File: src/rtl/serial_subtractor_ctrl_pkg.sv
// Shared types and constants for the bit-serial subtractor controller.
package serial_sub_pkg;

    localparam int unsigned SUB_WIDTH_DEF = 8;

    typedef enum logic [1:0] {
        ST_IDLE  = 2'd0,
        ST_SHIFT = 2'd1,
        ST_DONE  = 2'd2
    } state_t;

endpackage

File: src/rtl/serial_subtractor_ctrl_if.sv
// Request/result bundle between a requesting FSM (master) and the controller (slave).
interface serial_subtractor_ctrl_if
    import serial_sub_pkg::*;
#(
    parameter int unsigned WIDTH = SUB_WIDTH_DEF
) ();

    logic             start;
    logic [WIDTH-1:0] a;
    logic [WIDTH-1:0] b;
    logic             busy;
    logic             done;
    logic [WIDTH-1:0] diff;
    logic             borrow_out;

    modport master (
        output start, a, b,
        input  busy, done, diff, borrow_out
    );

    modport slave (
        input  start, a, b,
        output busy, done, diff, borrow_out
    );

endinterface

File: src/rtl/serial_subtractor_ctrl_full_subtractor_bit.sv
// One-bit full subtractor built from two cascaded half-subtractor stages.
module full_subtractor_bit (
    input  logic a,
    input  logic b,
    input  logic bin,
    output logic d,
    output logic bout
);

    logic d1;
    logic borrow1;
    logic borrow2;

    always_comb begin
        d1      = a ^ b;
        borrow1 = ~a & b;
        d       = d1 ^ bin;
        borrow2 = ~d1 & bin;
        bout    = borrow1 | borrow2;
    end

endmodule

File: src/rtl/serial_subtractor_ctrl.sv
// Bit-serial unsigned subtractor: one full-subtractor cell sequenced LSB-first
// over WIDTH cycles, framed by a start/busy/done handshake.
module serial_subtractor_ctrl
    import serial_sub_pkg::*;
#(
    parameter int unsigned WIDTH = SUB_WIDTH_DEF
) (
    input logic                      clk,
    input logic                      rst_n,
    serial_subtractor_ctrl_if.slave  bus
);

    localparam int unsigned      CNT_W    = $clog2(WIDTH);
    localparam logic [CNT_W-1:0] CNT_LAST = CNT_W'(WIDTH - 1);

    state_t           state;
    state_t           next;
    logic [CNT_W-1:0] cnt;
    logic [WIDTH-1:0] a_sr;
    logic [WIDTH-1:0] b_sr;
    logic [WIDTH-1:0] diff_r;
    logic             borrow;
    logic             borrow_out_r;
    logic             busy_r;
    logic             done_r;
    logic             cell_d;
    logic             cell_bout;
    logic             last_bit;

    full_subtractor_bit u_cell (
        .a    (a_sr[0]),
        .b    (b_sr[0]),
        .bin  (borrow),
        .d    (cell_d),
        .bout (cell_bout)
    );

    assign last_bit = (cnt == CNT_LAST);

    always_ff @(posedge clk) begin
        if (!rst_n) begin
            state <= ST_IDLE;
        end else begin
            state <= next;
        end
    end

    always_comb begin
        next = state;
        case (state)
            ST_IDLE:  if (bus.start) next = ST_SHIFT;
            ST_SHIFT: if (last_bit) next = ST_DONE;
            ST_DONE:  next = ST_IDLE;
            default:  next = ST_IDLE;
        endcase
    end

    // Handshake outputs are flopped from the next state so they align with it.
    always_ff @(posedge clk) begin
        if (!rst_n) begin
            busy_r <= 1'b0;
            done_r <= 1'b0;
        end else begin
            busy_r <= (next == ST_SHIFT);
            done_r <= (next == ST_DONE);
        end
    end

    always_ff @(posedge clk) begin
        if (!rst_n) begin
            cnt          <= '0;
            a_sr         <= '0;
            b_sr         <= '0;
            diff_r       <= '0;
            borrow       <= 1'b0;
            borrow_out_r <= 1'b0;
        end else begin
            case (state)
                ST_IDLE: begin
                    if (bus.start) begin
                        a_sr         <= bus.a;
                        b_sr         <= bus.b;
                        cnt          <= '0;
                        diff_r       <= '0;
                        borrow       <= 1'b0;
                        borrow_out_r <= 1'b0;
                    end
                end
                ST_SHIFT: begin
                    a_sr   <= a_sr >> 1;
                    b_sr   <= b_sr >> 1;
                    diff_r <= {cell_d, diff_r[WIDTH-1:1]};
                    borrow <= cell_bout;
                    // borrow_out only moves on the final bit, so it never shows a partial borrow.
                    if (last_bit) begin
                        borrow_out_r <= cell_bout;
                    end else begin
                        cnt <= cnt + 1'b1;
                    end
                end
                default: ;
            endcase
        end
    end

    assign bus.busy       = busy_r;
    assign bus.done       = done_r;
    assign bus.diff       = diff_r;
    assign bus.borrow_out = borrow_out_r;

endmodule

File: src/flat_wrapper.sv
// flat-port wrapper written by rule: the top's interface ports become plain ports
module serial_subtractor_ctrl_flat import serial_sub_pkg::*;
#(
    parameter int unsigned WIDTH = SUB_WIDTH_DEF
)
  (clk, rst_n, bus_start, bus_a, bus_b, bus_busy, bus_done, bus_diff, bus_borrow_out);
  serial_subtractor_ctrl_if #(.WIDTH(WIDTH)) bus_i ();
  input logic clk;
  input logic rst_n;
  input wire logic [$bits(bus_i.start)-1:0] bus_start;
  input wire logic [$bits(bus_i.a)-1:0] bus_a;
  input wire logic [$bits(bus_i.b)-1:0] bus_b;
  output wire logic [$bits(bus_i.busy)-1:0] bus_busy;
  output wire logic [$bits(bus_i.done)-1:0] bus_done;
  output wire logic [$bits(bus_i.diff)-1:0] bus_diff;
  output wire logic [$bits(bus_i.borrow_out)-1:0] bus_borrow_out;
  assign bus_i.start = bus_start;
  assign bus_i.a = bus_a;
  assign bus_i.b = bus_b;
  assign bus_busy = bus_i.busy;
  assign bus_done = bus_i.done;
  assign bus_diff = bus_i.diff;
  assign bus_borrow_out = bus_i.borrow_out;
  serial_subtractor_ctrl #(.WIDTH(WIDTH)) u_core (.clk(clk), .rst_n(rst_n), .bus(bus_i));
endmodule
File: config.mk
export PLATFORM = asap7
export DESIGN_NAME = serial_subtractor_ctrl_flat
export DESIGN_NICKNAME = d
export VERILOG_FILES = /design/src/rtl/serial_subtractor_ctrl_pkg.sv /design/src/rtl/serial_subtractor_ctrl_if.sv /design/src/rtl/serial_subtractor_ctrl_full_subtractor_bit.sv /design/src/rtl/serial_subtractor_ctrl.sv /design/src/flat_wrapper.sv
export SDC_FILE = /design/constraint.sdc
export NUM_CORES = 1
export LEC_CHECK = 0
export ABC_AREA = 1
export BUFFER_PORTS_ARGS = -buffer_cell BUFx3_ASAP7_75t_R
export CAP_MARGIN = 10
export CORE_MARGIN = 1.2
export CORE_UTILIZATION = 50
export CORNER = WC
export CTS_CLUSTER_SIZE = 16
export DETAILED_ROUTE_END_ITERATION = 10
export GPL_ROUTABILITY_DRIVEN = 0
export PLACE_DENSITY_LB_ADDON = 0.12
export SKIP_CTS_REPAIR_TIMING = 1
export SYNTH_ARGS = -nofsm -noshare
export SYNTH_HDL_FRONTEND = slang
export SYNTH_HIERARCHICAL = 1
export SYNTH_MINIMUM_KEEP_SIZE = 0
export SYNTH_SLANG_ARGS = --single-unit
File: constraint.sdc
# times in ps, capacitances in fF
create_clock -name clk -period 290 [get_ports clk]
set_input_delay 43.5 -clock clk [delete_from_list [all_inputs] [get_ports clk]]
set_output_delay 43.5 -clock clk [all_outputs]
set_load 2 [all_outputs]
File: asap7_excerpts/config.mk
# Excerpt of asap7/config.mk
# The design's config.mk overrides what is set with ?=.
export DONT_USE_CELLS          = *x1p*_ASAP7* *xp*_ASAP7*
export DONT_USE_CELLS          += SDF* ICG*
export PLACE_DENSITY ?= 0.60
export MIN_ROUTING_LAYER       ?= M2
export MIN_CLK_ROUTING_LAYER   ?= M4
export MAX_ROUTING_LAYER       ?= M7
File: asap7_excerpts/tech.lef
# Excerpt of asap7/lef/asap7_tech_1x_201209.lef
LAYER M1
  TYPE ROUTING ;
  DIRECTION VERTICAL ;
  PITCH 0.036 ;
  WIDTH 0.018 ;
END M1
LAYER M2
  TYPE ROUTING ;
  DIRECTION HORIZONTAL ;
  WIDTH 0.018 ;
  PITCH 0.045 0.036 ;
END M2
LAYER M3
  TYPE ROUTING ;
  DIRECTION VERTICAL ;
  PITCH 0.036 ;
  WIDTH 0.018 ;
END M3
LAYER M4
  TYPE ROUTING ;
  DIRECTION HORIZONTAL ;
  PITCH 0.048 ;
  WIDTH 0.024 ;
END M4
LAYER M5
  TYPE ROUTING ;
  DIRECTION VERTICAL ;
  PITCH 0.048 ;
  WIDTH 0.024 ;
END M5
LAYER M6
  TYPE ROUTING ;
  DIRECTION HORIZONTAL ;
  PITCH 0.064 ;
  WIDTH 0.032 ;
END M6
LAYER M7
  TYPE ROUTING ;
  DIRECTION VERTICAL ;
  PITCH 0.064 ;
  WIDTH 0.032 ;
  TYPE ROUTING ;
  DIRECTION VERTICAL ;
END M7
# Excerpt of asap7/lef/asap7sc7p5t_28_R_1x_220121a.lef
SITE asap7sc7p5t
  CLASS CORE ;
  SIZE 0.054 BY 0.270 ;
END asap7sc7p5t
File: asap7_excerpts/setRC.tcl
# Excerpt of asap7/setRC.tcl
# Resistance in kohm and capacitance in fF, per um of wire. Final timing uses extracted values instead.
set_layer_rc -layer M2 -resistance 4.62311E-02 -capacitance 1.84542E-01
set_layer_rc -layer M3 -resistance 3.63251E-02 -capacitance 1.53955E-01
set_layer_rc -layer M4 -resistance 2.03083E-02 -capacitance 1.89434E-01
set_layer_rc -layer M5 -resistance 1.93005E-02 -capacitance 1.71593E-01
set_layer_rc -layer M6 -resistance 1.18619E-02 -capacitance 1.76146E-01
set_layer_rc -layer M7 -resistance 1.25311E-02 -capacitance 1.47030E-01
set_wire_rc -signal -resistance 3.23151E-02 -capacitance 1.73323E-01
set_wire_rc -clock -resistance 5.13971E-02 -capacitance 1.44549E-01
File: asap7_excerpts/cells.lib
/* Excerpt of the cell library that the flow read, with its values unchanged. It holds, for a
   selection of cell families, the type with the most total area after synthesis (run 1). Some cells
   of the worst setup path after synthesis (run 1) are included. Some of that path's arcs have their
   delay table, in full. All files have the units and conditions of the first. Other cells,
   attributes and tables are omitted. */
/* asap7/lib/NLDM/asap7sc7p5t_AO_RVT_SS_nldm_211120.lib.gz */
library (asap7sc7p5t_AO_RVT_SS_nldm_211120) {
  delay_model : table_lookup;
  capacitive_load_unit (1,ff);
  leakage_power_unit : "1pW";
  time_unit : "1ps";
  voltage_unit : "1V";
  nom_temperature : 100;
  nom_voltage : 0.63;
  operating_conditions (PVT_0P63V_100C) {
    process : 1;
    temperature : 100;
    voltage : 0.63;
  }
  cell (AOI21x1_ASAP7_75t_R) {
    area : 0.11664;
    leakage_power () {
      value : 1808.77;
    }
    pin (Y) {
      direction : output;
      function : "(!A1 * !B) + (!A2 * !B)";
      max_capacitance : 23.04;
    }
    pin (A1) {
      direction : input;
      capacitance : 1.02945;
      rise_capacitance : 1.02081;
      fall_capacitance : 1.02945;
    }
    pin (A2) {
      direction : input;
      capacitance : 0.885352;
      rise_capacitance : 0.885352;
      fall_capacitance : 0.883103;
    }
    pin (B) {
      direction : input;
      capacitance : 1.06635;
      rise_capacitance : 1.06635;
      fall_capacitance : 1.06424;
    }
  }
}
/* asap7/lib/NLDM/asap7sc7p5t_INVBUF_RVT_SS_nldm_220122.lib.gz */
library (asap7sc7p5t_INVBUF_RVT_SS_nldm_211120) {
  lu_table_template (delay_template_7x7_x1) {
    variable_1 : input_net_transition;
    variable_2 : total_output_net_capacitance;
  }
  cell (INVx1_ASAP7_75t_R) {
    area : 0.04374;
    leakage_power () {
      value : 707.158;
    }
    pin (Y) {
      direction : output;
      function : "!A";
      max_capacitance : 46.08;
    }
    pin (A) {
      direction : input;
      capacitance : 0.578766;
      rise_capacitance : 0.578766;
      fall_capacitance : 0.578112;
    }
  }
  cell (INVx4_ASAP7_75t_R) {
    area : 0.08748;
    pin (Y) {
      direction : output;
      function : "!A";
      max_capacitance : 184.32;
      timing () {
        related_pin : "A";
        timing_sense : negative_unate;
        timing_type : combinational;
        cell_fall (delay_template_7x7_x1) {
          index_1 ("5, 10, 20, 40, 80, 160, 320");
          index_2 ("2.88, 5.76, 11.52, 23.04, 46.08, 92.16, 184.32");
          values ( \
            "7.70976, 11.2413, 18.2451, 32.2159, 60.1782, 116.112, 227.898", \
            "9.56496, 13.1347, 20.1504, 34.0861, 62.0793, 117.882, 229.699", \
            "12.7485, 16.8706, 24.0388, 38.1007, 66.0984, 121.776, 233.512", \
            "17.1784, 22.9865, 31.6428, 45.6489, 73.6816, 129.7, 241.129", \
            "23.169, 31.2518, 43.417, 60.9618, 89.1489, 144.35, 255.389", \
            "31.1597, 42.3885, 59.3723, 84.2743, 119.596, 175.844, 287.706", \
            "41.7039, 57.6585, 81.3109, 115.935, 165.69, 236.954, 350.07" \
          );
        }
      }
    }
    pin (A) {
      direction : input;
      capacitance : 2.17094;
      rise_capacitance : 2.17094;
      fall_capacitance : 2.16903;
    }
  }
}
/* asap7/lib/NLDM/asap7sc7p5t_OA_RVT_SS_nldm_211120.lib.gz */
library (asap7sc7p5t_OA_RVT_SS_nldm_211120) {
  lu_table_template (delay_template_7x7_x1) {
    variable_1 : input_net_transition;
    variable_2 : total_output_net_capacitance;
  }
  cell (OAI21x1_ASAP7_75t_R) {
    area : 0.11664;
    pin (Y) {
      direction : output;
      function : "(!A1 * !A2) + (!B)";
      max_capacitance : 46.08;
      timing () {
        related_pin : "A2";
        timing_sense : negative_unate;
        timing_type : combinational;
        cell_rise (delay_template_7x7_x1) {
          index_1 ("5, 10, 20, 40, 80, 160, 320");
          index_2 ("0.72, 1.44, 2.88, 5.76, 11.52, 23.04, 46.08");
          values ( \
            "15.0176, 19.6374, 28.8024, 47.0691, 83.5024, 156.346, 302.021", \
            "16.3733, 20.9956, 30.1969, 48.4706, 84.9119, 157.78, 303.42", \
            "18.913, 23.5581, 32.7193, 51.0865, 87.5827, 160.341, 305.983", \
            "23.016, 28.2691, 37.8724, 56.1437, 92.663, 165.4, 311.097", \
            "28.5238, 35.1494, 46.5346, 66.335, 102.907, 175.657, 321.127", \
            "35.9965, 44.2445, 58.6975, 82.664, 122.738, 195.824, 341.827", \
            "45.8572, 56.72, 75.1071, 105.351, 154.094, 237.068, 381.341" \
          );
        }
      }
    }
    pin (A1) {
      direction : input;
      capacitance : 1.02824;
      rise_capacitance : 1.02824;
      fall_capacitance : 1.01848;
    }
    pin (A2) {
      direction : input;
      capacitance : 0.874367;
      rise_capacitance : 0.874367;
      fall_capacitance : 0.872499;
    }
    pin (B) {
      direction : input;
      capacitance : 1.16756;
      rise_capacitance : 1.16664;
      fall_capacitance : 1.16756;
    }
  }
}
/* asap7/lib/NLDM/asap7sc7p5t_SEQ_RVT_SS_nldm_220123.lib */
library (asap7sc7p5t_SEQ_RVT_SS_nldm_220123) {
  cell (DFFHQNx1_ASAP7_75t_R) {
    area : 0.2916;
    leakage_power () {
      value : 3148.24;
    }
    pin (QN) {
      direction : output;
      function : "IQN";
      max_capacitance : 46.08;
    }
    pin (CLK) {
      direction : input;
      capacitance : 0.446638;
      rise_capacitance : 0.446567;
      fall_capacitance : 0.446638;
    }
    pin (D) {
      direction : input;
      capacitance : 0.524726;
      rise_capacitance : 0.524726;
      fall_capacitance : 0.518657;
    }
    ff (IQN,IQNN) {
      clocked_on : "CLK";
      next_state : "!D";
    }
  }
}
/* asap7/lib/NLDM/asap7sc7p5t_SIMPLE_RVT_SS_nldm_211120.lib.gz */
library (asap7sc7p5t_SIMPLE_RVT_SS_nldm_211120) {
  lu_table_template (delay_template_7x7_x1) {
    variable_1 : input_net_transition;
    variable_2 : total_output_net_capacitance;
  }
  cell (NAND2x1_ASAP7_75t_R) {
    area : 0.08748;
    leakage_power () {
      value : 1019.9;
    }
    pin (Y) {
      direction : output;
      function : "(!A) + (!B)";
      max_capacitance : 46.08;
      timing () {
        related_pin : "B";
        timing_sense : negative_unate;
        timing_type : combinational;
        cell_fall (delay_template_7x7_x1) {
          index_1 ("5, 10, 20, 40, 80, 160, 320");
          index_2 ("0.72, 1.44, 2.88, 5.76, 11.52, 23.04, 46.08");
          values ( \
            "9.04854, 12.295, 18.7377, 31.3295, 56.5121, 106.926, 207.685", \
            "10.6959, 13.9157, 20.2713, 32.9274, 58.1465, 108.504, 209.284", \
            "13.6523, 17.3212, 23.6727, 36.3268, 61.5266, 111.892, 212.49", \
            "17.6222, 22.6604, 30.5918, 43.5317, 68.4885, 118.522, 219.377", \
            "22.5577, 29.4689, 40.4363, 56.6554, 82.4762, 132.469, 232.882", \
            "28.3729, 38.0318, 53.0942, 75.6394, 108.877, 159.779, 261.03", \
            "34.65, 47.8183, 68.7592, 99.8869, 144.873, 213.552, 318.866" \
          );
        }
      }
    }
    pin (A) {
      direction : input;
      capacitance : 0.924899;
      rise_capacitance : 0.924899;
      fall_capacitance : 0.89242;
    }
    pin (B) {
      direction : input;
      capacitance : 0.924444;
      rise_capacitance : 0.924352;
      fall_capacitance : 0.924444;
    }
  }
  cell (NOR2x1_ASAP7_75t_R) {
    area : 0.08748;
    leakage_power () {
      value : 1352.53;
    }
    pin (Y) {
      direction : output;
      function : "(!A * !B)";
      max_capacitance : 46.08;
    }
    pin (A) {
      direction : input;
      capacitance : 0.940205;
      rise_capacitance : 0.913092;
      fall_capacitance : 0.940205;
    }
    pin (B) {
      direction : input;
      capacitance : 0.955654;
      rise_capacitance : 0.955654;
      fall_capacitance : 0.953931;
    }
  }
}
# Word level (Yosys, flattened, before mapping)

Cells that the tools add are included.

Reductions and logical operators: 5
Bitwise operators: 7
Muxes and demuxes: 16
Add/sub/neg operators: 1
Equal/unequal tests: 7

Operator list:

| kind                                          | count |
|---|---|
| one-hot mux 8 bit (2 select lines)            | 3 |
| two-way mux 8 bit                             | 3 |
| two-way mux 3 bit                             | 2 |
| one-hot mux 3 bit (2 select lines)            | 1 |
| AND reduction 3 bit                           | 2 |
| == test 2 x 1 -> 1 bit, second input constant | 2 |
| two-way mux 2 bit                             | 2 |
| != test 2 bit, second input constant          | 2 |
| one-hot mux 1 bit (2 select lines)            | 2 |
| one-hot mux 2 bit (2 select lines)            | 1 |
| adder 3 x 1 -> 3 bit, second input constant   | 1 |
| == test 3 bit, second input constant          | 1 |
| bitwise AND 1 bit                             | 2 |
| == test 2 bit, second input constant          | 1 |
| logical NOT 2 bit                             | 1 |
| two-way mux 1 bit                             | 2 |
| != test 2 x 1 -> 1 bit, second input constant | 1 |
| inverter 1 bit                                | 2 |
| AND reduction 2 bit                           | 1 |
| nonzero test 2 bit                            | 1 |
| bitwise XOR 1 bit                             | 2 |
| OR 1 bit                                      | 1 |

Output and inout port bits: 11
Flip-flop bits (word level): 33

# Longest topological paths before layout

Gate-level depths: netlist (run 1).

Word-level depth: 6
Gate-level depth with buffers: 7

# Modules after synthesis

Netlist (run 1), hierarchy kept.

Modules (own cells, without submodules):

| module                 | cells each | sequential area each (sq um) | area an instance (sq um) | instances |
|---|---|---|---|---|
| serial_subtractor_ctrl | 181        | 9.040                        | 22.482                   | 1 |
| full_subtractor_bit    | 3          | 0.000                        | 0.350                    | 1 |

# Worst setup path after synthesis (run 1)

Ideal clock, no wire load.

Path type: register -> register
Start point: reg u_core/bus.busy (netlist name)
End point: reg u_core.a_sr[0]
Stages on the path, launching flop included: 7
Path slack: -44.6 ps
Required time: 261.7 ps
Arrival: 306.3 ps
Cell sequence: DFFHQNx1 -> INVx4 -> OAI21x1 -> BUFx6f -> NAND2x1 -> NAND2x1 -> OA21x2

RTL lines:

| element              | RTL line                     | source |
|---|---|---|
| to (signal assigned) | serial_subtractor_ctrl.sv:81 | `a_sr <= bus.a;` |
| to (signal assigned) | serial_subtractor_ctrl.sv:90 | `a_sr <= a_sr >> 1;` |
| to (decl)            | serial_subtractor_ctrl.sv:19 | `logic [WIDTH-1:0] a_sr;` |

# Use of the excerpt's cells after synthesis (run 1)

Cells by type:

| cell             | count | area (sq um) |
|---|---|---|
| DFFHQNx1         | 31    | 9.040 |
| NAND2x1          | 37    | 3.237 |
| AOI21x1          | 15    | 1.750 |
| INVx1            | 26    | 1.137 |
| NOR2x1           | 13    | 1.137 |
| OAI21x1          | 3     | 0.350 |
| INVx4            | 1     | 0.087 |
| other types (15) | 58    | 6.094 |
| total            | 184   | 22.832 |

# Slew, load and delay along the worst setup path after synthesis (run 1)

Ideal clock, no wire load.

Path type: register -> register
Launch clock arrival: 0.0 ps

Arcs:

| cell     | arc       | transitions  | input slew (ps) | fanout | load (fF) | arc delay (ps) | arrival at the output (ps) |
|---|---|---|---|---|---|---|---|
| DFFHQNx1 | CLK -> QN | rise -> rise | 0.0             | 3      | 5.13      | 103.8          | 103.8 |
| INVx4    | A -> Y    | rise -> fall | 88.8            | 5      | 5.29      | 31.1           | 134.9 |
| OAI21x1  | A2 -> Y   | fall -> rise | 33.5            | 7      | 6.34      | 58.2           | 193.0 |
| BUFx6f   | A -> Y    | rise -> rise | 100.7           | 10     | 6.80      | 50.6           | 243.6 |
| NAND2x1  | B -> Y    | rise -> fall | 25.3            | 1      | 0.92      | 15.8           | 259.5 |
| NAND2x1  | B -> Y    | fall -> rise | 17.7            | 1      | 0.51      | 15.3           | 274.8 |
| OA21x2   | A1 -> Y   | rise -> rise | 20.0            | 1      | 0.52      | 31.5           | 306.3 |

Arrival: 306.3 ps
Required time: 261.7 ps
Path slack: -44.6 ps

==> results.tsv, run 1 <==
stage	metric	value	unit
critical_path	critical path required time	247	ps
grt	GRT Total Usage	6.01	%
run_status	failing checks	negative setup slack	
clock_network	worst skew pair latency	73	ps
synth	Synth cell types	22	
critical_path	Critical-path top delay cell	DFFHQNx1	
grt	largest net degree at the start of global routing	15	
sta	headroom to the max-slew limit	66.3	%
critical_path	Worst Path Arrival	271	ps
worst_hold_path	hold crit path type	in2reg	
grt	first-pass GRT wire length	678	um
finish	diodes inserted	0	
sta	setup TNS	-396	ps
critical_path	r2r startpoint	u_core/bus.busy	
sta	Clock Skew	7.20	ps
clock_network	clock sink count	31	
clock_network	CTS Buf Count	5	
critical_path	FF-to-FF path depth	6	
finish	Area growth, synth to finish	37.3	%
grt	number of global-route vias before repair	1634	
detailed_routing	top sig layer	M5	
synth	Primary FF master, synth	DFFHQNx1	
critical_path	crit path launch	u_core/state[1]	
sta	worst slew pin tran	108	ps
synth	Seq cells post-synth	31	
worst_hold_path	Worst Hold End	u_core/b_sr[7]	
sta	RSZ-0062 raised after global routing	yes	
sta	PnR worst setup slack	-24.8	ps
job	Max-Cap Viols	0	
sta	Hold Slack	19.9	ps
detailed_routing	# DRC	0	
finish	share of layout cells above drive strength 1	46.9	%
place	# port buffers	29	
detailed_routing	Routed Antenna Nets	0	
detailed_routing	DRT iter0 DRCs	11	
clock_network	register clock-pin slew on the reported worst setup and hold paths	46	ps
sta	fmax	3180	MHz
critical_path	Most common cell on crit path	BUFx6f	
critical_path	CP bufs+invs	3	
critical_path	Largest delay share family, worst path	flip-flops	
sta	min Tclk post-route	315	ps
critical_path	Critical Path End Type	output port	
place	Final HPWL DP	312	um
critical_path	CP peak stage delay	115	ps
synth	Synth async-reset ratio	0	%
critical_path	R2R Setup Slk	-23	ps
finish	Nets	273	
synth	Synth Area per Inst	0.124	um^2
synth	Yosys warning count	34	
detailed_routing	overall via count from detail_route	1680	
power_and_ir_drop	LEAKAGE	0.405	uW
worst_hold_path	min-delay src	bus_b[7]	
critical_path	CP Launch Type	flip-flop	
die	Horiz. Die Dim	9.16	um
clock_network	clk buf depth	2	
die	Initial Utilization	52.6	%
clock_network	Clock H-tree levels	2	
die	Core Region	43.4	um^2
detailed_routing	Total Routed Length	410	um
clock_network	CTS tree	built	
critical_path	Crit Path Max Fanout	4	
synth	Post-Syn Nets	204	
synth	Synth Cell Area	22.8	um^2
finish	# fillers	239	
critical_path	type of the worst setup path	reg2out	
die	top-level I/O count	30	
detailed_routing	WL M3	210	um
power_and_ir_drop	Max rail drop VDD	2010	uV
clock_network	clock tree root buffer cell	BUFx2	
run_status	status	complete, but fails checks	
finish	area occupied by multi-input gates	12.0	um^2
worst_hold_path	hold-critical path depth	4	
critical_path	R2R Path End	u_core/b_sr[4]	
die	Die H	9.16	um
finish	Reg area	9.04	um^2
power_and_ir_drop	Power Total	227	uW
detailed_routing	TritonRoute pass-1 iters	2	
power_and_ir_drop	power density over the cells	7250	nW/um^2
sta	final number of hold-violating endpoints	0	
critical_path	CP cell instances	INVx3 -> BUFx6f -> BUFx6f	
sta	Final Cycle Share	109	%
detailed_routing	WL M2	159	um
sta	Final Setup Violations	24	
detailed_routing	mean number of vias per cell	5.56	
die	Row Count	24	
place	Placement Setup Slack	-14.3	ps
detailed_routing	DR WL/cell	1.36	um
synth	Seq/Total Area, Yosys	39.6	%
detailed_routing	WL M4	25	um
die	full die area	83.9	um^2
sta	Slew Limit Fails	0	
synth	Cells after Synth	184	
grt	total grt overflow	0	
## sequential cells by signal, indices dropped and copies added, names as in the netlist
name,count
u_core/a_sr,8
u_core/b_sr,8
u_core/bus.diff,8
u_core/cnt,3
u_core/borrow,1
u_core/bus.borrow_out,1
u_core/bus.busy,1
u_core/state,1
## through the flow
stage | cells | util [%] | cell area [um^2]
finish | 302 | 72.2 | 31.3
global route | 302 | 72.2 | 31.3
CTS | 284 | 66.5 | 28.9
detailed placement | 276 | 64.9 | 28.1
global placement | 276 | 64.9 | 28.1
floorplan | 184 | - | 22.9
## cell families (layout without fill, tap and decap cells)
kind of cell / count (synthesis) / in the layout / share of synthesized area, %
buffers and inverters: 40 / 110 / 10.4
flip-flops: 31 / 31 / 39.6
AND/OR/NAND/NOR: 66 / 66 / 25.9
adder cells (fa/ha/maj): 1 / 1 / 0.894
XOR/XNOR: 1 / 1 / 0.702
AO/OA/AOI/OAI: 45 / 45 / 22.5
## where the power goes
| part | switching (uW) | leakage (uW) | internal (uW) | total (uW) |
|---|---|---|---|---|
| sequential | 2.28 | 0.0825 | 106 | 108 |
| clock | 32.4 | 0.0108 | 30.2 | 62.6 |
| combinational | 28.0 | 0.312 | 28.5 | 56.8 |
## per-layer routing
metal  vias to the layer above  track usage, %
M7                           -               0
M6                           0               0
M5                           0            2.13
M4                          22            2.33
M3                          58            12.1
M2                         894            12.5
M1                         706               -
## Yosys cell counts (2+ instances only)
cell type	instances	share of area (%)
NAND2x1	37	14
NOR2x1	13	5.0
INVx1	26	5.0
BUFx3	3	1.1
OA21x2	10	4.5
AOI22x1	9	5.7
AO21x1	8	3.1
INVx3	3	0.96
BUFx2	4	1.3
DFFHQNx1	31	40
OAI21x1	3	1.5
AND2x2	11	4.2
BUFx4f	2	1.0
AOI21x1	15	7.7
AND3x1	2	0.77
## layout by cell type, fill, tap and decap left out, types with 2 or more instances in the layout
cell,count
OAI21x1,3
AOI21x1,15
AO21x1,8
AND2x2,10
NOR2x1,12
NAND2x2,8
BUFx3,35
AOI22x1,9
INVx1,23
OA21x2,10
BUFx2,31
NAND2x1,29
AND3x1,2
NOR2x2,2
DFFHQNx1,31
INVx3,3
BUFx6f,13
INVx2,3
## area by class of cell
type	count	area share, %
inverters	30	4.74
well taps	48	4.47
multi-input cells	113	38.3
flip-flops and latches	31	28.8
clock buffers	8	2.28
repair buffers	72	21.4
## worst max-delay path by stage
| stage | to | slack (ps) | cells after the start |
|---|---|---|---|
| after floorplan | u_core/a_sr[0] | -44 | 6 |
| after global placement | u_core/cnt[0] | -12 | 5 |
| after detailed placement | u_core/a_sr[6] | -14 | 5 |
| after CTS | bus_done | -31 | 3 |
| after global routing | bus_done | -36 | 3 |
| final | bus_done | -25 | 3 |
## worst register-to-register path, delay by kind of cell (launching register included)
family | cells | stage delay [ps]
flops | 1 | 103
buf+inv | 2 | 92
simple gates | 3 | 82
compound gates | 1 | 16
Power figures use the tool's default switching activity.
==> run 2: changes to the inputs <==
Settings changed: SYNTH_HIERARCHICAL 1 to unset, SYNTH_MINIMUM_KEEP_SIZE 0 to unset.
==> run 2 against run 1 <==
The flow still finishes with violations (negative setup slack). Count of clock-buffer cells in the layout decreased by 1. First-iteration DRC count rose to 3.6 times the previous value. Final cell count decreased by 8.9%. Utilization shrank 3.8 points. Die area fell by 1.8%. Combinational power is 4.4% lower. Register-to-register slack improved by 21 ps. Sequential share of layout area rose by 2.1 points. Via count decreased by 7.7%. Flip-flop and latch count unchanged.
==> results.tsv, run 2 <==
stage	metric	value	unit	change
synth	Synth Area per Inst	0.134	um^2	+8.1%
clock_network	clock tree root buffer cell	BUFx2		
finish	Finished Core Util	68.4	%	-3.8 points
synth	Cells after Synth	166		-9.8%
critical_path	critical path required time	344	ps	+97 ps
synth	Synth async-reset ratio	0	%	unchanged
synth	most frequent cell after synthesis	DFFHQNx1		
sta	fmax	3430	MHz	+8.0%
finish	diodes inserted	0		unchanged
power_and_ir_drop	LEAKAGE	0.365	uW	-10%
critical_path	R2R Setup Slk	-2	ps	+21 ps
place	Placement Setup Slack	-10.2	ps	+4.07 ps
detailed_routing	top sig layer	M5		
finish	most frequent cells in the layout	DFFHQNx1, BUFx3, BUFx2		
detailed_routing	Routed Antenna Nets	0		unchanged
synth	Synth Cell Area	22.3	um^2	-2.5%
sta	setup TNS	-1.70	ps	+394 ps
synth	Yosys warning count	1		-97%
detailed_routing	overall via count from detail_route	1551		-7.7%
power_and_ir_drop	power density over the cells	7880	nW/um^2	+8.7%
detailed_routing	TritonRoute pass-1 iters	2		unchanged
detailed_routing	mean number of vias per cell	5.64		+1.4%
sta	RSZ-0062 raised after global routing	yes		
synth	Synth top cells by count	DFFHQNx1, NAND2x1, OA21x2		
sta	Slew Limit Fails	0		unchanged
detailed_routing	# DRC	0		unchanged
synth	ranking of synthesized cells by area	DFFHQNx1, AOI21x1, OA21x2		
die	full die area	82.3	um^2	-1.8%
sta	headroom to the max-slew limit	80.4	%	+14 points
finish	share of layout cells above drive strength 1	45.8	%	-1.0 points
sta	Hold Slack	20.2	ps	+0.250 ps
clock_network	clock sink count	31		unchanged
run_status	failing checks	negative setup slack		
detailed_routing	Total Routed Length	394	um	-3.9%
clock_network	Clock H-tree levels	2		unchanged
die	Die H	9.07	um	-0.93%
synth	biggest area consumer among synthesized cells	DFFHQNx1		
grt	total grt overflow	0		unchanged
synth	post-synth top area share	40.6	%	+1.0 points
sta	Final Cycle Share	101	%	-8.0 points
synth	Synth cell types	25		+14%
clock_network	clk buf depth	2		unchanged
die	top-level I/O count	30		unchanged
critical_path	Crit Path Max Fanout	7		+3
sta	PnR worst setup slack	-1.55	ps	+23.2 ps
detailed_routing	DRT iter0 DRCs	40		+29
die	Core Region	42.7	um^2	-1.6%
finish	Nets	246		-9.9%
sta	Clock Skew	7.13	ps	-0.0714 ps
finish	most common cell after layout, fill and taps aside	DFFHQNx1		
power_and_ir_drop	Max rail drop VDD	2400	uV	+20%
detailed_routing	WL M2	145	um	-8.8%
critical_path	Critical Path End Type	flip-flop		
detailed_routing	WL M3	193	um	-8.1%
finish	Area growth, synth to finish	31.2	%	
sta	Final Setup Violations	2		-92%
critical_path	type of the worst setup path	reg2reg		
clock_network	CTS Buf Count	5		unchanged
synth	Seq cells post-synth	31		unchanged
place	# port buffers	29		unchanged
clock_network	register clock-pin slew on the reported worst setup and hold paths	49	ps	+3 ps
clock_network	worst skew pair latency	75	ps	+2 ps
synth	Seq/Total Area, Yosys	40.6	%	+1.0 points
die	Row Count	24		unchanged
grt	first-pass GRT wire length	638	um	-5.9%
die	Initial Utilization	52.2	%	-0.47 points
sta	final number of hold-violating endpoints	0		unchanged
sta	worst slew pin tran	62.8	ps	-44.9 ps
clock_network	CTS tree	built		
detailed_routing	DR WL/cell	1.43	um	+5.5%
die	Horiz. Die Dim	9.07	um	-0.93%
finish	# fillers	243		+1.7%
critical_path	Worst Path Arrival	345	ps	+74 ps
job	Max-Cap Viols	0		unchanged
grt	number of global-route vias before repair	1531		-6.3%
detailed_routing	WL M4	32	um	+28%
worst_hold_path	hold crit path type	in2reg		
synth	Primary FF master, synth	DFFHQNx1		
run_status	status	complete, but fails checks		
synth	Post-Syn Nets	186		-8.8%
critical_path	CP Launch Type	flip-flop		
place	Final HPWL DP	275	um	-12%
grt	GRT Total Usage	6.13	%	+0.12 points
grt	largest net degree at the start of global routing	26		+11
sta	min Tclk post-route	292	ps	-23.2 ps
## run 2: cell types whose count changed in the layout (fill, tap and decap cells not counted), moves of 3 or more
cell,before,now
NAND2x1,29,19
NAND2x2,8,1
AO21x1,8,15
OA21x2,10,19
BUFx3,35,30
INVx1,23,12
AND2x2,10,4
AOI21x1,15,18
BUFx6f,13,6
BUFx2,31,28
## run 2: worst max-delay path, cell delays in order, from the launching register on
cell,delay [ps]
DFFHQNx1,102
INVx4,25
OAI21x1,32
BUFx6f,42
BUFx12f,31
AOI22x1,18
NOR2x1,19
## run 2: logic make-up after synthesis
logic type,share of synthesized area [%]
compound gates,30.2
xor+xnor,0.720
fa+ha+maj,0.917
buf+inv,10.0
flops,40.6
simple gates,17.6
## run 2: power by group
group / internal (uW) / leakage (uW) / switching [uW]
combinational: 28.3 / 0.269 / 25.8
sequential: 107 / 0.0838 / 3.44
clock: 31.1 / 0.0119 / 34.8
total: 166 / 0.365 / 64.0
## run 2: metrics by stage
step           instance area [um^2]  cells  total power, uW
2_1_floorplan                  22.3    166              152
3_3_place_gp                   26.3    247              161
3_5_place_dp                   26.3    247              162
4_1_cts                        27.0    255              225
5_1_grt                        29.2    275              238
6_report                       29.2    275              230
## run 2: area by class of cell
type / instances / area, um^2 / area share [%]
inverters: 18 / 0.977 / 3.34
repair inverters: 1 / 0.117 / 0.399
clock inverters: 1 / 0.0729 / 0.250
multi-input cells: 107 / 11.1 / 38.0
flip-flops and latches: 31 / 9.04 / 30.9
clock buffers: 7 / 0.685 / 2.35
well taps: 48 / 1.40 / 4.79
repair buffers: 62 / 5.82 / 19.9
## run 2: worst paths after layout
path                   startpoint                 end  cells after the start
hold reg to reg    u_core.a_sr[2]      u_core.a_sr[2]                      2
setup / recovery  u_core.state[0]  u_core.bus.diff[4]                      6
setup reg to reg  u_core.state[0]  u_core.bus.diff[4]                      6
hold / removal           bus_b[3]      u_core.b_sr[3]                      4
## run 2: layer usage
metal | GRT usage [%] | vias to the layer above
M3 | 11.9 | 67
M5 | 2.52 | 0
M4 | 2.77 | 24
M2 | 12.7 | 799
M6 | 0 | 0
M1 | - | 661
M7 | 0 | -
==> run 3: changes to the inputs <==
Settings changed: CELL_PAD_IN_SITES_DETAIL_PLACEMENT set to 0, CELL_PAD_IN_SITES_GLOBAL_PLACEMENT set to 1, CORE_MARGIN 1.2 to 0.5, CORE_UTILIZATION 50 to 40.
==> run 3 against run 2 <==
The run still ends with negative setup slack unresolved. Final area shrank 0.20%. Final cell count is 2.2% higher. Critical path depth is 2 lower. Hold slack improved by 2.5 ps. Critical endpoint is now bus_done. Largest cell class unchanged. Largest power group unchanged.
==> results.tsv, run 3 (same netlist as run 2, synthesis figures left out) <==
stage	metric	value	unit	change
detailed_routing	Total Routed Length	386	um	-2.0%
place	dpl cells	255		+3.2%
power_and_ir_drop	switch share	28.3	%	+0.53 points
finish	Area growth, synth to finish	31.0	%	
finish	most frequent cells in the layout	BUFx3, DFFHQNx1, BUFx2		
critical_path	CP cell instances	BUFx3 -> INVx2 -> BUFx3 -> BUFx6f		
die	Horiz. Die Dim	8.46	um	-6.7%
detailed_routing	TritonRoute pass-1 iters	3		+1
power_and_ir_drop	Gate power share	25.6	%	+2.0 points
critical_path	Worst Path Arrival	283	ps	-63 ps
sta	Slew Limit Fails	0		unchanged
critical_path	Crit Path Max Fanout	3		-4
critical_path	critical path required time	247	ps	-97 ps
grt	GRT Total Usage	7.09	%	+0.95 points
finish	# fillers	315		+30%
finish	most common cell after layout, fill and taps aside	BUFx3		
sta	final number of hold-violating endpoints	0		unchanged
grt	largest net degree at the start of global routing	26		unchanged
critical_path	type of the worst setup path	reg2out		
critical_path	FF-to-FF path depth	7		+1
detailed_routing	mean number of vias per cell	5.49		-2.6%
finish	Nets	248		+0.81%
critical_path	CP peak stage delay	106	ps	+4 ps
die	Die H	8.46	um	-6.7%
place	Placement Setup Slack	-19.2	ps	-8.96 ps
finish	diodes inserted	0		unchanged
finish	Non-Filler Instances	281		+2.2%
clock_network	clk buf depth	2		unchanged
critical_path	CP Launch Type	flip-flop		
power_and_ir_drop	Int Power	151	uW	-8.9%
power_and_ir_drop	LEAKAGE	0.365	uW	about the same
die	full die area	71.6	um^2	-13%
sta	fmax	3070	MHz	-11%
critical_path	CP bufs+invs	4		+1
clock_network	CTS Buf Count	5		unchanged
sta	Final Cycle Share	112	%	+12 points
clock_network	register clock-pin slew on the reported worst setup and hold paths	44	ps	-5 ps
clock_network	clock sink count	31		unchanged
critical_path	WP depth	4		-2
detailed_routing	# DRC	0		unchanged
worst_hold_path	min-delay src	bus_b[3]		
place	# port buffers	29		unchanged
die	Row Count	27		+13%
critical_path	Critical-path top delay cell	DFFHQNx1		
run_status	status	complete, but fails checks		
critical_path	R2R Setup Slk	-36	ps	-34 ps
grt	first-pass GRT wire length	616	um	-3.4%
finish	Finished Core Util	54.1	%	-14 points
sta	worst slew pin tran	96.8	ps	+34.0 ps
sta	RSZ-0062 raised after global routing	yes		
critical_path	Critical Path End Type	output port		
die	Initial Utilization	41.3	%	-11 points
detailed_routing	overall via count from detail_route	1544		-0.45%
sta	Clock Skew	6.96	ps	-0.170 ps
run_status	failing checks	negative setup slack		
worst_hold_path	hold-critical path depth	4		unchanged
finish	share of layout cells above drive strength 1	45.4	%	-0.44 points
sta	min Tclk post-route	326	ps	+34.5 ps
sta	PnR worst setup slack	-36.0	ps	-34.5 ps
detailed_routing	DRT iter0 DRCs	18		-55%
die	top-level I/O count	30		unchanged
sta	Final Setup Violations	30		+28
worst_hold_path	Worst Hold End	u_core.b_sr[3]		
sta	headroom to the max-slew limit	69.7	%	-11 points
sta	setup TNS	-593	ps	-591 ps
power_and_ir_drop	Clock Power Share	22.3	%	-6.3 points
critical_path	r2r startpoint	u_core.bus.done		
power_and_ir_drop	power density over the cells	7250	nW/um^2	-8.0%
critical_path	R2R Path End	u_core.b_sr[7]		
power_and_ir_drop	Net Switching	59.8	uW	-6.5%
grt	total grt overflow	0		unchanged
critical_path	Largest delay share family, worst path	flip-flops		
job	Max-Cap Viols	0		unchanged
power_and_ir_drop	sequential share of power	52.1	%	+4.3 points
place	Final HPWL DP	269	um	-2.4%
worst_hold_path	hold crit path type	in2reg		
die	Core Region	53.9	um^2	+26%
critical_path	Most common cell on crit path	BUFx3		
clock_network	worst skew pair latency	73	ps	-2 ps
sta	Hold Slack	22.7	ps	+2.47 ps
detailed_routing	DR WL/cell	1.37	um	-4.1%
grt	number of global-route vias before repair	1521		-0.65%
clock_network	CTS tree	built		
clock_network	clock tree root buffer cell	BUFx2		
clock_network	Clock H-tree levels	2		unchanged
detailed_routing	Routed Antenna Nets	0		unchanged
power_and_ir_drop	Max rail drop VDD	1640	uV	-32%
==> run 3: power groups by stage <==
stage / sequential, uW / combinational (uW) / clock (uW)
2_1_floorplan: 114 / 38.2 / 0
3_3_place_gp: 114 / 47.5 / 0
3_5_place_dp: 114 / 48.0 / 0
4_1_cts: 110 / 48.2 / 48.7
5_1_grt: 110 / 56.6 / 51.4
6_report: 110 / 54.1 / 47.1
==> run 3: worst max path at each step <==
stage                     slack (ps)             from             end
after detailed placement         -19  u_core.bus.done  u_core.a_sr[7]
after global routing             -47  u_core.bus.done        bus_done
final                            -36  u_core.bus.done        bus_done
after global placement           -16  u_core.bus.done  u_core.b_sr[7]
after floorplan                  -23  u_core.state[0]  u_core.a_sr[6]
after CTS                        -71  u_core.bus.done        bus_done
==> run 3: routing by layer <==
metal | vias up | share of wire, % | routed length (um) | global-route usage (%)
M1 | 663 | - | - | -
M2 | 802 | 40 | 154 | 14.4
M3 | 54 | 51 | 196 | 14.5
M4 | 25 | 6.0 | 23 | 3.01
M5 | 0 | 3.1 | 12 | 2.58
M6 | 0 | 0 | 0 | 0
M7 | - | 0 | 0 | 0
==> run 3: final cells by class <==
type                       count  area [um^2]  area share, %
inverter                      18        0.933           3.20
tap                           54         1.57           5.40
timing repair buffer          65         5.95           20.4
sequential                    31         9.04           31.0
clock buffer                   6        0.437           1.50
multi-input combinational    107         11.2           38.5
==> run 3: tightest hold or removal path, stage by stage <==
cell	delay, ps
BUFx2	23
BUFx3	25
NAND2x1	17
AOI21x1	14
==> run 3: through the flow <==
step	total power [uW]	cell area, um^2
after floorplan	152	22.3
after global placement	162	26.6
after detailed placement	162	26.6
after CTS	207	27.1
after global routing	218	29.2
final	211	29.2
